===== src/rtl/dds_dac_sequencer.sv =====
// dds_dac_sequencer
//   Output-side controller for the DDS board. It debounces the mode button
//   and the filter/FSK switches, and steps the waveform mode index on each
//   button press. It picks one of the eight sample sources and converts
//   signed sources to offset binary. At a fixed sample rate it runs the
//   DAC0832 double-buffered write handshake.
//
// Ports
//   sys_clk, rst            clock (rising edge), async active-high reset
//   btn_mode                raw mode button, press = 1
//   sw_filter, sw_fsk       raw filter-enable and FSK key switches
//   src_sin/saw/squ/tri     unsigned offset-binary samples
//   src_am/fm/fsk           two's-complement samples
//   src_filt                unsigned filtered sine
//   index                   current mode 0..6
//   key                     debounced sw_fsk
//   data                    DAC data bus, held for the whole transaction
//   ILE, CS, WR1, WR2, XFER DAC0832 control (CS/WR1/WR2/XFER active-low)
//   busy                    DAC transaction in progress
//   overrun                 sticky: a sample tick arrived while busy
module dds_dac_sequencer #(
  parameter int unsigned DEB_CYCLES    = 1_000_000,
  parameter int unsigned DAC_PERIOD    = 50,
  parameter int unsigned WR_PULSE      = 4,
  parameter int unsigned BLANK_SAMPLES = 16
) (
  input  logic       sys_clk,
  input  logic       rst,
  input  logic       btn_mode,
  input  logic       sw_filter,
  input  logic       sw_fsk,
  input  logic [7:0] src_sin,
  input  logic [7:0] src_saw,
  input  logic [7:0] src_squ,
  input  logic [7:0] src_tri,
  input  logic [7:0] src_am,
  input  logic [7:0] src_fm,
  input  logic [7:0] src_fsk,
  input  logic [7:0] src_filt,
  output logic [2:0] index,
  output logic       key,
  output logic [7:0] data,
  output logic       ILE,
  output logic       CS,
  output logic       WR1,
  output logic       WR2,
  output logic       XFER,
  output logic       busy,
  output logic       overrun
);

  localparam int unsigned DW = (DEB_CYCLES > 1)    ? $clog2(DEB_CYCLES)      : 1;
  localparam int unsigned TW = (DAC_PERIOD > 1)    ? $clog2(DAC_PERIOD)      : 1;
  localparam int unsigned PW = (WR_PULSE > 1)      ? $clog2(WR_PULSE)        : 1;
  localparam int unsigned BW = (BLANK_SAMPLES > 0) ? $clog2(BLANK_SAMPLES+1) : 1;

  localparam logic [7:0] MIDSCALE = 8'h80;

  typedef enum logic [2:0] {
    S_IDLE,
    S_SETUP,
    S_LATCH,
    S_HOLD,
    S_XFER,
    S_DONE
  } state_t;

  // ---------------------------------------------------------------------
  // Input conditioning: bit 0 = btn_mode, bit 1 = sw_filter, bit 2 = sw_fsk
  // ---------------------------------------------------------------------
  logic [2:0]    sync1, sync2, deb, deb_flip;
  logic [DW-1:0] deb_cnt [3];

  always_comb begin
    deb_flip = '0;
    for (int unsigned i = 0; i < 3; i++) begin
      deb_flip[i] = (sync2[i] != deb[i]) && (deb_cnt[i] == DW'(DEB_CYCLES - 1));
    end
  end

  always_ff @(posedge sys_clk or posedge rst) begin
    if (rst) begin
      sync1 <= '0;
      sync2 <= '0;
      deb   <= '0;
      for (int unsigned i = 0; i < 3; i++) deb_cnt[i] <= '0;
    end else begin
      sync1 <= {sw_fsk, sw_filter, btn_mode};
      sync2 <= sync1;
      for (int unsigned i = 0; i < 3; i++) begin
        if (sync2[i] == deb[i]) begin
          deb_cnt[i] <= '0;
        end else if (deb_flip[i]) begin
          deb[i]     <= sync2[i];
          deb_cnt[i] <= '0;
        end else begin
          deb_cnt[i] <= deb_cnt[i] + DW'(1);
        end
      end
    end
  end

  // Rising edge of the debounced button, taken on the cycle the debouncer
  // flips so no extra edge-detect register is needed.
  logic mode_step;
  assign mode_step = deb_flip[0] & sync2[0];
  assign key       = deb[2];

  // ---------------------------------------------------------------------
  // Sample tick
  // ---------------------------------------------------------------------
  logic [TW-1:0] tick_cnt;
  logic          tick;

  assign tick = (tick_cnt == TW'(DAC_PERIOD - 1));

  always_ff @(posedge sys_clk or posedge rst) begin
    if (rst)       tick_cnt <= '0;
    else if (tick) tick_cnt <= '0;
    else           tick_cnt <= tick_cnt + TW'(1);
  end

  // ---------------------------------------------------------------------
  // Source select
  // ---------------------------------------------------------------------
  logic [BW-1:0] blank_cnt;
  logic [7:0]    sel_sample;

  always_comb begin
    sel_sample = MIDSCALE;
    case (index)
      3'd0:    sel_sample = deb[1] ? src_filt : src_sin;
      3'd1:    sel_sample = src_saw;
      3'd2:    sel_sample = src_squ;
      3'd3:    sel_sample = src_tri;
      3'd4:    sel_sample = src_am  + MIDSCALE;
      3'd5:    sel_sample = src_fm  + MIDSCALE;
      3'd6:    sel_sample = src_fsk + MIDSCALE;
      default: sel_sample = MIDSCALE;
    endcase
    if (blank_cnt != '0) sel_sample = MIDSCALE;
  end

  // ---------------------------------------------------------------------
  // DAC handshake FSM
  // ---------------------------------------------------------------------
  state_t        state, state_nxt;
  logic [PW-1:0] pcnt, pcnt_nxt;
  logic          capture;

  always_ff @(posedge sys_clk or posedge rst) begin
    if (rst) begin
      state <= S_IDLE;
      pcnt  <= '0;
    end else begin
      state <= state_nxt;
      pcnt  <= pcnt_nxt;
    end
  end

  always_comb begin
    state_nxt = state;
    pcnt_nxt  = pcnt;
    capture   = 1'b0;
    case (state)
      S_IDLE: begin
        if (tick) begin
          capture   = 1'b1;
          state_nxt = S_SETUP;
        end
      end
      S_SETUP: begin
        pcnt_nxt  = '0;
        state_nxt = S_LATCH;
      end
      S_LATCH: begin
        if (pcnt == PW'(WR_PULSE - 1)) begin
          pcnt_nxt  = '0;
          state_nxt = S_HOLD;
        end else begin
          pcnt_nxt  = pcnt + PW'(1);
        end
      end
      S_HOLD: begin
        pcnt_nxt  = '0;
        state_nxt = S_XFER;
      end
      S_XFER: begin
        if (pcnt == PW'(WR_PULSE - 1)) begin
          pcnt_nxt  = '0;
          state_nxt = S_DONE;
        end else begin
          pcnt_nxt  = pcnt + PW'(1);
        end
      end
      S_DONE:  state_nxt = S_IDLE;
      default: state_nxt = S_IDLE;
    endcase
  end

  // Strobes decode straight from the state register, so an async reset
  // releases every strobe in the same instant the state returns to IDLE.
  always_comb begin
    ILE  = 1'b1;
    CS   = 1'b1;
    WR1  = 1'b1;
    WR2  = 1'b1;
    XFER = 1'b1;
    busy = (state != S_IDLE);
    case (state)
      S_SETUP: CS = 1'b0;
      S_LATCH: begin
        CS  = 1'b0;
        WR1 = 1'b0;
      end
      S_HOLD:  CS = 1'b0;
      S_XFER: begin
        CS   = 1'b0;
        WR2  = 1'b0;
        XFER = 1'b0;
      end
      default: ;
    endcase
  end

  // ---------------------------------------------------------------------
  // Mode index, blanking, captured data, overrun
  // ---------------------------------------------------------------------
  always_ff @(posedge sys_clk or posedge rst) begin
    if (rst) begin
      index     <= '0;
      blank_cnt <= '0;
      data      <= MIDSCALE;
      overrun   <= 1'b0;
    end else begin
      if (capture) data <= sel_sample;

      // A fresh mode change reloads blanking even if a capture in the same
      // cycle would otherwise consume one blank slot.
      if (mode_step) begin
        index     <= (index == 3'd6) ? 3'd0 : index + 3'd1;
        blank_cnt <= BW'(BLANK_SAMPLES);
      end else if (capture && (blank_cnt != '0)) begin
        blank_cnt <= blank_cnt - BW'(1);
      end

      if (tick && (state != S_IDLE)) overrun <= 1'b1;
    end
  end

endmodule


===== config.mk =====
export PLATFORM = asap7
export DESIGN_NAME = dds_dac_sequencer
export DESIGN_NICKNAME = d
export VERILOG_FILES = /design/src/rtl/dds_dac_sequencer.sv
export SDC_FILE = /design/constraint.sdc
export NUM_CORES = 1
export LEC_CHECK = 0
export BUFFER_PORTS_ARGS = -buffer_cell BUFx2_ASAP7_75t_R
export CAP_MARGIN = 5
export CORE_MARGIN = 2.5
export CORE_UTILIZATION = 63
export CORNER = BC
export CTS_BUF_LIST = BUFx2_ASAP7_75t_R
export DETAILED_ROUTE_END_ITERATION = 8
export PLACE_DENSITY = 0.92
export REMOVE_ABC_BUFFERS = 1
export SLEW_MARGIN = 0
export SYNTH_ARGS = -nofsm -noshare
export SYNTH_HDL_FRONTEND = slang
export SYNTH_SLANG_ARGS = --single-unit
export TNS_END_PERCENT = 30

===== constraint.sdc =====
# times in ps, capacitances in fF
create_clock -name sys_clk -period 700 [get_ports sys_clk]
set_input_delay 70 -clock sys_clk [delete_from_list [all_inputs] [get_ports sys_clk]]
set_output_delay 70 -clock sys_clk [all_outputs]
set_load 2 [all_outputs]

Word level (Yosys, flattened, before mapping)
Index checks and enable logic that the tools add are counted.
{ "word_totals": {"inputBits": 69, "latch_bits": 0, "ramBits": 0, "romBits": 0, "memories": 0, "out_inout_bits": 19, "word_cells": 95, "regBits": 97} }
{ "op_classes": {"muxes": 24, "n_eq_ne": 24, "div_mod_pow": 0, "bitwise": 4, "shift": 0, "n_addsub": 10, "multipliers": 0, "n_lt_le_gt_ge": 0, "reduce_logical": 18} }
{ "op_table": {"columns": ["cell", "n"], "rows": [
  ["$mux W20", 6],
  ["$add A20 B1 Y20 const B", 3],
  ["$eq A20 B20 Y1 const B", 3],
  ["$pmux W8 S7", 1],
  ["$add A8 B8 Y8 const B", 3],
  ["$mux W8", 2],
  ["$pmux W3 S5", 1],
  ["$eq A3 B2 Y1 const B", 4],
  ["$eq A3 B3 Y1 const B", 4],
  ["$mux W3", 4],
  ["$mux W5", 2],
  ["$add A6 B1 Y6 const B", 1],
  ["$eq A3 B1 Y1 const B", 2],
  ["$eq A6 B6 Y1 const B", 1],
  ["$logic_not A3 Y1", 2],
  ["$mux W6", 1],
  ["$ne A2 B2 Y1 const B", 3],
  ["$reduce_and A2 Y1", 3],
  ["$logic_and A1 B1 Y1", 5],
  ["$mux W1", 5],
  ["$reduce_bool A5 Y1", 1],
  ["$sub A5 B1 Y5 const B", 1],
  ["$pmux W2 S2", 1],
  ["$reduce_bool A2 Y1", 2],
  ["12 further kinds", 19]
]} }

Logic depth before layout (Yosys ltp)
Gate-level depths: netlist (run 1).
{ "depth": {"depth_word": 6, "ltp_mapped": 7, "depth_no_buf": 5} }

Worst setup path before layout (run 1)
Ideal clock, no wire load.
{ "synth_path": {"kind": "register to register", "from": "reg deb_cnt[40] (netlist bit)", "to": "reg deb_cnt[56] (netlist bit)", "stages_incl_launch_ff": 7, "t_required_ps": 685.4, "arrival_ps": 219.8, "period_less_slack_ps": 234.5, "setup_ps": 14.6, "path_buffers": 1, "path_slack_ps": 465.5, "cell_sequence": "DFFASRHQNx1 -> OR5x1 -> BUFx3 -> OR4x1 -> OR5x1 -> XOR2x2 -> AND2x2"} }
{ "synth_between": {"elab_chain_cells": 4, "elab_cells_between_ends": 5, "classes_between": "1 x add/sub; 1 x eq/ne; 2 x mux; 1 x reduce/logical"} }
{ "synth_rtl": {"columns": ["element", "line_no", "rtl"], "rows": [
  ["from (decl)", "72", "logic [DW-1:0] deb_cnt [3];"],
  ["from (signal, indexed assignment)", "97", "deb_cnt[i] <= deb_cnt[i] + DW'(1);"],
  ["branches (longest 2 deep; another with $add A20 B1 Y20)", null, null],
  ["$mux W20 *", "93", "end else if (deb_flip[i]) begin"],
  ["$mux W20 *", "91", "if (sync2[i] == deb[i]) begin"]
]} }
Mark *: on every way between the ends.
A chain may end at the register's enable or synchronous reset.

Worst setup path in the final report (run 1)
{ "layout_path": {"from": "reg index[2]", "to": "out index[2]"} }
{ "layout_rtl": {"columns": ["element", "line_no", "rtl"], "rows": [
  ["from (decl)", "40", "output logic [2:0] index,"],
  ["from (signal assigned)", "241", "index <= (index == 3'd6) ? 3'd0 : index + 3'd1;"]
]} }
No word-level cell between the ends.

==> results of run 1 <==
## per-layer routing
layer	wire length (µm)	track usage (%)	up-vias
M5	86	2.738	0
M7	0	0	-
M4	251	2.991	64
M3	775	14.09	439
M1	-	-	2096
M2	550	17.28	3076
M6	0	0	0
## critical path, cell delays in order (launching register included)
cell and delay [ps]:
DFFASRHQNx1_ASAP7_75t_R 93, INVx1_ASAP7_75t_R 75, BUFx2_ASAP7_75t_R 35
## synthesized netlist by cell type, drive strengths merged (2+ instances only)
library cell	number
AND4	10
NOR3	2
OR2	17
OA211	5
BUF	25
AND3	73
OR3	40
INV	37
OA21	20
OR4	17
OAI21	17
XOR2	18
DFFASRHQN	97
AO221	4
AO21	19
NAND3	3
NAND2	50
OR5	4
AOI21	2
AND2	40
AO22	11
AO32	6
NOR2	7
## area by class of cell
type | instances | area, µm² | area share [%]
Inverter | 37 | 1.633 | 1.821
Multi-Input combinational cell | 372 | 37.18 | 41.46
Clock inverter | 5 | 0.3062 | 0.3415
Timing Repair Buffer | 87 | 6.357 | 7.089
Clock buffer | 11 | 0.8019 | 0.8943
Tie cell | 98 | 4.287 | 4.780
Tap cell | 80 | 2.333 | 2.602
Sequential cell | 97 | 36.77 | 41.01
## power breakdown
group | switching [µW] | internal (µW) | total (µW)
logic | 17.1 | 15.0 | 32.1
clock network | 66.9 | 23.7 | 90.6
registers | 2.65 | 124 | 127
total | 86.6 | 163 | 249
## cell families (layout without fill, tap and decap cells)
group | Yosys count | count (layout) | share of synthesized area [%]
other | 1 | 98 | 0.05638
DFF | 97 | 97 | 47.40
xor gates and xnor gates | 19 | 19 | 3.928
and+or+nand+nor | 263 | 263 | 30.80
buffers and inverters | 62 | 140 | 4.623
AOI/OAI and AO/OA | 90 | 90 | 13.19
## path summary, 6_finish.rpt
path	slack (ps)	start	end	cells past startpoint
setup / recovery	371	index[2]$_DFFE_PP0P_	index[2]	2
hold / removal	17	sw_fsk	sync1[2]$_DFF_PP0_	1
setup reg to reg	419	index[2]$_DFFE_PP0P_	data[5]$_DFFE_PP0P_	5
hold reg to reg	32	sync1[0]$_DFF_PP0_	sync2[0]$_DFF_PP0_	1
max in group asynchronous	512	rst	data[7]$_DFFE_PP1P_	3
min in group asynchronous	52	rst	sync1[1]$_DFF_PP0_	2
## per-stage QoR
step                      area, µm²  hold slack [ps]  instances
after floorplan               79.85            30.83        604
after global placement        88.56            30.87        771
after detailed placement      88.56            31.43        771
after CTS                     89.67            15.42        787
after global routing          89.67            12.02        787
final                         89.67            16.52        787
## state kept, by name, indices dropped and copies added (netlist names)
name and count:
tick_cnt 6, deb 3, deb_cnt 60, sync2 3, blank_cnt 5, data 8
overrun 1, sync1 3, pcnt 2, index 3, state 3
==> flow_summary.toml, run 1 <==
[outcome]
run_status = "finished clean"

[setup_path]
critical_path_class = "reg2out"
startpoint_type = "flip-flop"
crit_fanout = 22
critPathCaptureType = "output port"
worst_ep_required_time_ps = 630
endpoint_arrival_time_on_the_critical_path_ps = 259

[pwr]
power.static_leakage_uw = 0.04274
vdd.ir_drop.worst_uv = 1733
pwrdens_mw_per_mm2 = 2782
power.total_uw = 249.4

[final_layout]
layout.cells.most_common = "TIEHIx1_ASAP7_75t_R"
final_layout_size_suffix_gt1_share_pct = 29.56
antenna-diode-count = 0
area_delta_synth_final_pct = 15.58
nNetsFinal = 771
most-common-layout-cells = "TIEHIx1_ASAP7_75t_R, DFFASRHQNx1_ASAP7_75t_R, BUFx2_ASAP7_75t_R"
number_of_filler_instances_in_the_final_layout = 586
finalCoreUtilization_pct = 75.37

[timing]
worst_margin_pin_slew_ps = 176.3
max-slew-margin-rel_pct = 44.92
setup-violations-final = 0
final.min_clock_period_ps = 328.7
timing.fmax_mhz = 3043
grt_setup_unrepaired = "false"
tns_ps = 0
final_critical_path_share_of_the_clock_period_pct = 46.95
setup_slack_ps = 371.3
slew_violations = 0
hold_violations = 0
clock-skew-final_ps = 5.154

[floorplan]
dieWidth_um = 16.10
start_util_pct = 65.21
design.die.area_um2 = 259.1
placement_rows = 40
die-height_um = 16.10
floorplan.core_area_um2 = 119.0
boundaryPins = 88

[yosys]
synth.cell_area_um2 = 77.58
synthFlopType = "DFFASRHQNx1_ASAP7_75t_R"
netlist.area_leader.share_pct = 47.40
synth_area_leaders = "DFFASRHQNx1_ASAP7_75t_R, AND3x1_ASAP7_75t_R, NAND2x1_ASAP7_75t_R, AND2x2_ASAP7_75t_R, OR3x1_ASAP7_75t_R"
ys_async_sr_fraction_pct = 100.0
yosysSeqAreaShare_pct = 47.40
synth_top_area_cell = "DFFASRHQNx1_ASAP7_75t_R"
synthesis.area_per_instance_um2 = 0.1458
ys_ff_latch = 97
synthesis.yosys.warnings = 1
netlist-cell-type-count = 34
synth_cells = 532

[detailed_routing]
routed_wl_mm = 1.664
drt_pass1_iterations = 4
ant_nets = 0
avg_wl_per_cell_um = 2.114
detailedRoute.firstIterationViolations = 261
detail_route.drc_violations = 0
dr_total_vias = 5675
vias_per_cell = 7.211

[placement]
place.port_buffers = 86
dp_worst_setup_slack_ps = 431.4
dpl.hpwl_mm = 1.298
gp_congestion = 0.5978

[clock_tree]
path_clk_slew_ps = 32
tritoncts_num_sinks = 97
ctsLongestPathBuffers = 2
post_cts_resized = 0
worst_skew_pair.late_latency_ps = 49
tritoncts = "done"
post-cts-setup-buffer-count = 0
cts.hold.buffers_added = 0
cts-buffers-inserted = 9
htree_levels = 3
cts_root_buffer = "BUFx2_ASAP7_75t_R"

[global_routing]
grt_pass1_vias = 5184
global_route_wire_length_before_repair_mm = 2.595
grtUsageTotal_pct = 7.549
grt_max_degree = 52
gr-total-overflow = 0

[job]
cap_violations = 0

[hold_path]
holdCritPathClass = "in2reg"
(Power assumes the default switching activity.)
==> run 2, diff against run 1 <==
- CORE_UTILIZATION: 63 -> 59
- PLACE_DENSITY: 0.92 -> 0.87
- clock period: 700 -> 340 ps (I/O delays scaled with it)
==> flow_summary.toml, run 2 (synthesized netlist as in run 1, its figures left out) <==
[timing]
timing.fmax_mhz = 3881
grt_setup_unrepaired = "false"
clock-skew-final_ps = 5.430
tns_ps = 0
setup_slack_ps = 82.36
slew_violations = 0
hold_violations = 0
setup-violations-final = 0
final_critical_path_share_of_the_clock_period_pct = 75.78
final.min_clock_period_ps = 257.6
worst_margin_pin_slew_ps = 166.9
max-slew-margin-rel_pct = 47.83

[final_layout]
most-common-layout-cells = "BUFx2_ASAP7_75t_R, TIEHIx1_ASAP7_75t_R, DFFASRHQNx1_ASAP7_75t_R"
number_of_filler_instances_in_the_final_layout = 633
multi_input_comb_area_um2 = 37.18
largest-register = "deb_cnt"
area_delta_synth_final_pct = 17.46
largest_register_ff_count = 60
finish.instance_area_um2 = 91.13
seq_cell_area_um2 = 36.77
nNetsFinal = 784
layout.cells.most_common = "BUFx2_ASAP7_75t_R"
antenna-diode-count = 0
largestRegisters = "deb_cnt (60), data (8), tick_cnt (6)"
final_layout_size_suffix_gt1_share_pct = 30.83

[job]
cap_violations = 0

[setup_path]
worst_ep_required_time_ps = 377
timing.critical_path.cells = "OR5x1 -> OR4x1 -> OR5x1 -> OR4x1 -> NAND2x1"
endpoint_arrival_time_on_the_critical_path_ps = 295
startpoint_type = "flip-flop"
timing.critical_path.slowest_cell_delay_ps = 59
timing.critical_path.slowest_stage_cell = "DFFASRHQNx1_ASAP7_75t_R"
critical_path_class = "reg2reg"
critPathCaptureType = "flip-flop"
crit_fanout = 10

[global_routing]
grt_max_degree = 50
global_route_wire_length_before_repair_mm = 2.564
gr-total-overflow = 0
grt_pass1_vias = 5207
grtUsageTotal_pct = 7.317

[placement]
place.port_buffers = 86
dpl-instance-area_um2 = 89.03
dp_worst_setup_slack_ps = 90.34
gp_congestion = 0.5819
dpl.hpwl_mm = 1.274

[hold_path]
holdCritPathClass = "in2reg"

[pwr]
pwrdens_mw_per_mm2 = 5827
power.static_leakage_uw = 0.04388
power.total_uw = 531.0
vdd.ir_drop.worst_uv = 2802

[detailed_routing]
avg_wl_per_cell_um = 2.064
vias_per_cell = 7.125
detail_route.drc_violations = 0
ant_nets = 0
dr_total_vias = 5714
detailedRoute.firstIterationViolations = 127
routed_wl_mm = 1.655
drt_pass1_iterations = 4

[clock_tree]
cts_root_buffer = "BUFx2_ASAP7_75t_R"
htree_levels = 3
post-cts-setup-buffer-count = 0
tritoncts_num_sinks = 97
tritoncts = "done"
post_cts_resized = 0
path_clk_slew_ps = 33
ctsLongestPathBuffers = 2
worst_skew_pair.late_latency_ps = 52
cts-buffers-inserted = 9

[floorplan]
dieWidth_um = 16.47
design.die.area_um2 = 271.1
floorplan.core_area_um2 = 126.1
placement_rows = 41
die-height_um = 16.47
start_util_pct = 61.51
boundaryPins = 88

[outcome]
run_status = "finished clean"
-- run 2: path summary, 6_finish.rpt --
kind,to,from,cells past startpoint,slack (ps)
setup / recovery,index[2]$_DFFE_PP0P_,deb_cnt[40]$_DFF_PP0_,5,82
hold / removal,data[7]$_DFFE_PP1P_,src_tri[7],4,11
setup reg to reg,index[2]$_DFFE_PP0P_,deb_cnt[40]$_DFF_PP0_,5,82
hold reg to reg,sync2[0]$_DFF_PP0_,sync1[0]$_DFF_PP0_,1,30
max in group asynchronous,deb_cnt[51]$_DFF_PP0_,rst,3,242
min in group asynchronous,deb_cnt[17]$_DFF_PP0_,rst,2,13
-- run 2: metrics by stage --
stage	util [%]	hold slack, ps	cells
2_1_floorplan	-	24.03	604
3_3_place_gp	70.58	31.30	777
3_5_place_dp	70.58	31.59	777
4_1_cts	72.13	0.2010	800
5_1_grt	72.25	8.090	802
6_report	72.25	10.63	802
-- run 2: where the power goes --
group | leakage [µW] | internal, µW | switching, µW
clock network | 0.000806 | 52.0 | 149
logic | 0.0331 | 33.2 | 35.7
registers | 0.0100 | 255 | 5.32
total | 0.0439 | 341 | 190
-- run 2: routing by layer --
layer / global-route usage (%) / up-vias / share of wire (%) / routed length [µm]
M7: 0 / - / 0 / 0
M6: 0 / 0 / 0 / 0
M5: 3.102 / 0 / 5.1 / 85
M4: 2.204 / 64 / 12 / 191
M3: 14.58 / 394 / 49 / 805
M2: 15.94 / 3134 / 35 / 573
M1: - / 2122 / - / -
-- run 2: final cells by class --
class                   count  share of cell area, %
inverters                  37                  1.792
clock buffers              10                 0.8000
clock inverters             6                 0.7840
well taps                  82                  2.624
repair buffers            100                  8.144
tie cells                  98                  4.704
multi-input cells         372                  40.80
flip-flops and latches     97                  40.35
-- run 2: repair_timing --
item	CTS	global route
endpoints found under the setup margin	0	0
hold endpoints to repair	3	2
hold buffers	7	2
-- run 2: critical path: cells and delay by family, from the launching register on --
| family | cells | cell delay, ps |
|---|---|---|
| AND/OR/NAND/NOR | 5 | 183 |
| flip-flops | 1 | 59 |
==> run 3, diff against run 2 <==
- CORE_UTILIZATION: 59 -> 54
- PLACE_DENSITY: 0.87 -> 0.84
- clock period: 340 -> 230 ps (I/O delays scaled with it)
==> flow_summary.toml, run 3 (synthesized netlist as in run 1, its figures left out) <==
[floorplan]
die-height_um = 16.99
design.die.area_um2 = 288.5
placement_rows = 43
start_util_pct = 55.99
dieWidth_um = 16.99
boundaryPins = 88
floorplan.core_area_um2 = 138.6

[setup_path]
worst_ep_required_time_ps = 268
startpoint_type = "flip-flop"
timing.critical_path.from = "deb_cnt[43]$_DFF_PP0_"
reg2reg_slack_ps = 5
worstReg2RegEnd = "deb_cnt[56]$_DFF_PP0_"
crit_fanout = 4
critical_path_class = "reg2reg"
worstReg2RegStart = "deb_cnt[43]$_DFF_PP0_"
endpoint_arrival_time_on_the_critical_path_ps = 263
critPathCaptureType = "flip-flop"
worstSetupEndpoint = "deb_cnt[56]$_DFF_PP0_"
worst_r2r_path_depth = 5

[clock_tree]
htree_levels = 3
cts_root_buffer = "BUFx2_ASAP7_75t_R"
ctsLongestPathBuffers = 2
worst_skew_pair.late_latency_ps = 51
tritoncts_num_sinks = 97
path_clk_slew_ps = 32
post_cts_resized = 0
tritoncts = "done"
cts-buffers-inserted = 9

[timing]
max-slew-margin-rel_pct = 62.73
worst_margin_pin_slew_ps = 119.3
setup_slack_ps = 4.574
timing.fmax_mhz = 4436
final.min_clock_period_ps = 225.4
grt_setup_unrepaired = "false"
slew_violations = 0
clock-skew-final_ps = 4.861
setup-violations-final = 0
hold_violations = 0
final_critical_path_share_of_the_clock_period_pct = 98.01

[detailed_routing]
vias_per_cell = 6.886
ant_nets = 0
routed_wl_mm = 1.705
drt-m2-wl_um = 583
m3RoutedLength_um = 830
detailedRoute.firstIterationViolations = 129
wl_m4_um = 213
detail_route.drc_violations = 0
top_signal_layer_used = "M5"
drt_pass1_iterations = 4
dr_total_vias = 5819
avg_wl_per_cell_um = 2.018

[placement]
dp_worst_setup_slack_ps = 8.042
dpl.hpwl_mm = 1.358
place.port_buffers = 86
gp_congestion = 0.6013

[final_layout]
area_delta_synth_final_pct = 21.84
largest_register_ff_count = 60
nNetsFinal = 824
final_layout_size_suffix_gt1_share_pct = 34.39
largestRegisters = "deb_cnt (60), data (8), tick_cnt (6)"
largest-register = "deb_cnt"
most-common-layout-cells = "BUFx2_ASAP7_75t_R, TIEHIx1_ASAP7_75t_R, DFFASRHQNx1_ASAP7_75t_R"
finalCoreUtilization_pct = 68.22
layout.cells.most_common = "BUFx2_ASAP7_75t_R"
antenna-diode-count = 0

[pwr]
pwr-share-clk_pct = 36.3
power_switching_uw = 273.3
power.static_leakage_uw = 0.04907
vdd.ir_drop.worst_uv = 3907
pwrdens_mw_per_mm2 = 8241
power.share.switching_pct = 35.08
pwr-share-comb_pct = 14.7
power_report.internal_total_uw = 505.6
sequential_power_share_pct = 49.0

[global_routing]
grt_max_degree = 34
gr-total-overflow = 0
global_route_wire_length_before_repair_mm = 2.668
grtUsageTotal_pct = 7.114
grt_pass1_vias = 5447

[job]
cap_violations = 0

[hold_path]
holdCritPathClass = "in2reg"

[outcome]
run_status = "finished clean"
==> run 3: changes by cell type in the layout (fill, tap and decap cells not counted) <==
cell | before | now
BUFx3_ASAP7_75t_R | 4 | 36
BUFx2_ASAP7_75t_R | 105 | 110
BUFx6f_ASAP7_75t_R | 1 | 4
CKINVDCx5p33_ASAP7_75t_R | 1 | 0
==> run 3: layer usage <==
metal / global-route usage, % / up-vias
M4: 2.225 / 64
M7: 0 / -
M2: 15.33 / 3139
M5: 2.742 / 0
M1: - / 2201
M6: 0 / 0
M3: 14.36 / 415
==> run 3: how the worst min path moves through the flow <==
stage,slack [ps],to,startpoint,cells past startpoint
6_report,5,sync1[0]$_DFF_PP0_,btn_mode,4
3_3_place_gp,24,sync1[2]$_DFF_PP0_,sw_fsk,1
3_5_place_dp,24,sync1[1]$_DFF_PP0_,sw_filter,1
4_1_cts,1,sync1[2]$_DFF_PP0_,sw_fsk,4
2_1_floorplan,13,sync1[0]$_DFF_PP0_,btn_mode,0
5_1_grt,0.9,sync1[0]$_DFF_PP0_,btn_mode,4
==> run 3: repair_timing <==
| item | CTS | global route |
|---|---|---|
| setup endpoints to repair | 0 | 1 |
| hold endpoints to repair | 33 | 5 |
| hold buffers | 11 | 3 |
| setup buffers | 0 | 1 |
==> run 3: per-stage QoR <==
stage	hold slack, ps	total power, µW	cell area [µm²]	std cells	setup TNS, ps
after CTS	1.076	781.1	94.22	841	0
after global placement	24.28	500.4	92.29	815	0
after global routing	0.8993	808.7	94.52	845	0
after detailed placement	24.20	501.8	92.29	815	0
after floorplan	13.03	460.1	79.85	604	-100.3
final	4.783	779.0	94.52	845	0
==> run 3: area by class of cell <==
cell class,instances,area (µm²)
fillers,727,44.03
multi-input cells,372,37.18
flip-flops and latches,97,36.77
repair buffers,140,11.02
tie cells,98,4.287
well taps,86,2.508
inverters,37,1.633
clock buffers,10,0.7290
clock inverters,5,0.3937
==> run 3: worst max-delay path, cell delays in order (launching register included) <==
cell and delay, ps:
DFFASRHQNx1_ASAP7_75t_R 52, OR5x1_ASAP7_75t_R 39, OR4x1_ASAP7_75t_R 36, OR5x1_ASAP7_75t_R 43
XOR2x2_ASAP7_75t_R 28, AND2x2_ASAP7_75t_R 14
==> run 3: power groups by stage <==
stage / combinational (µW) / sequential, µW / clock, µW
final: 114 / 382 / 283
after global routing: 120 / 382 / 306
after CTS: 112 / 382 / 287
after detailed placement: 108 / 394 / 0
after global placement: 107 / 394 / 0
after floorplan: 62.8 / 397 / 0
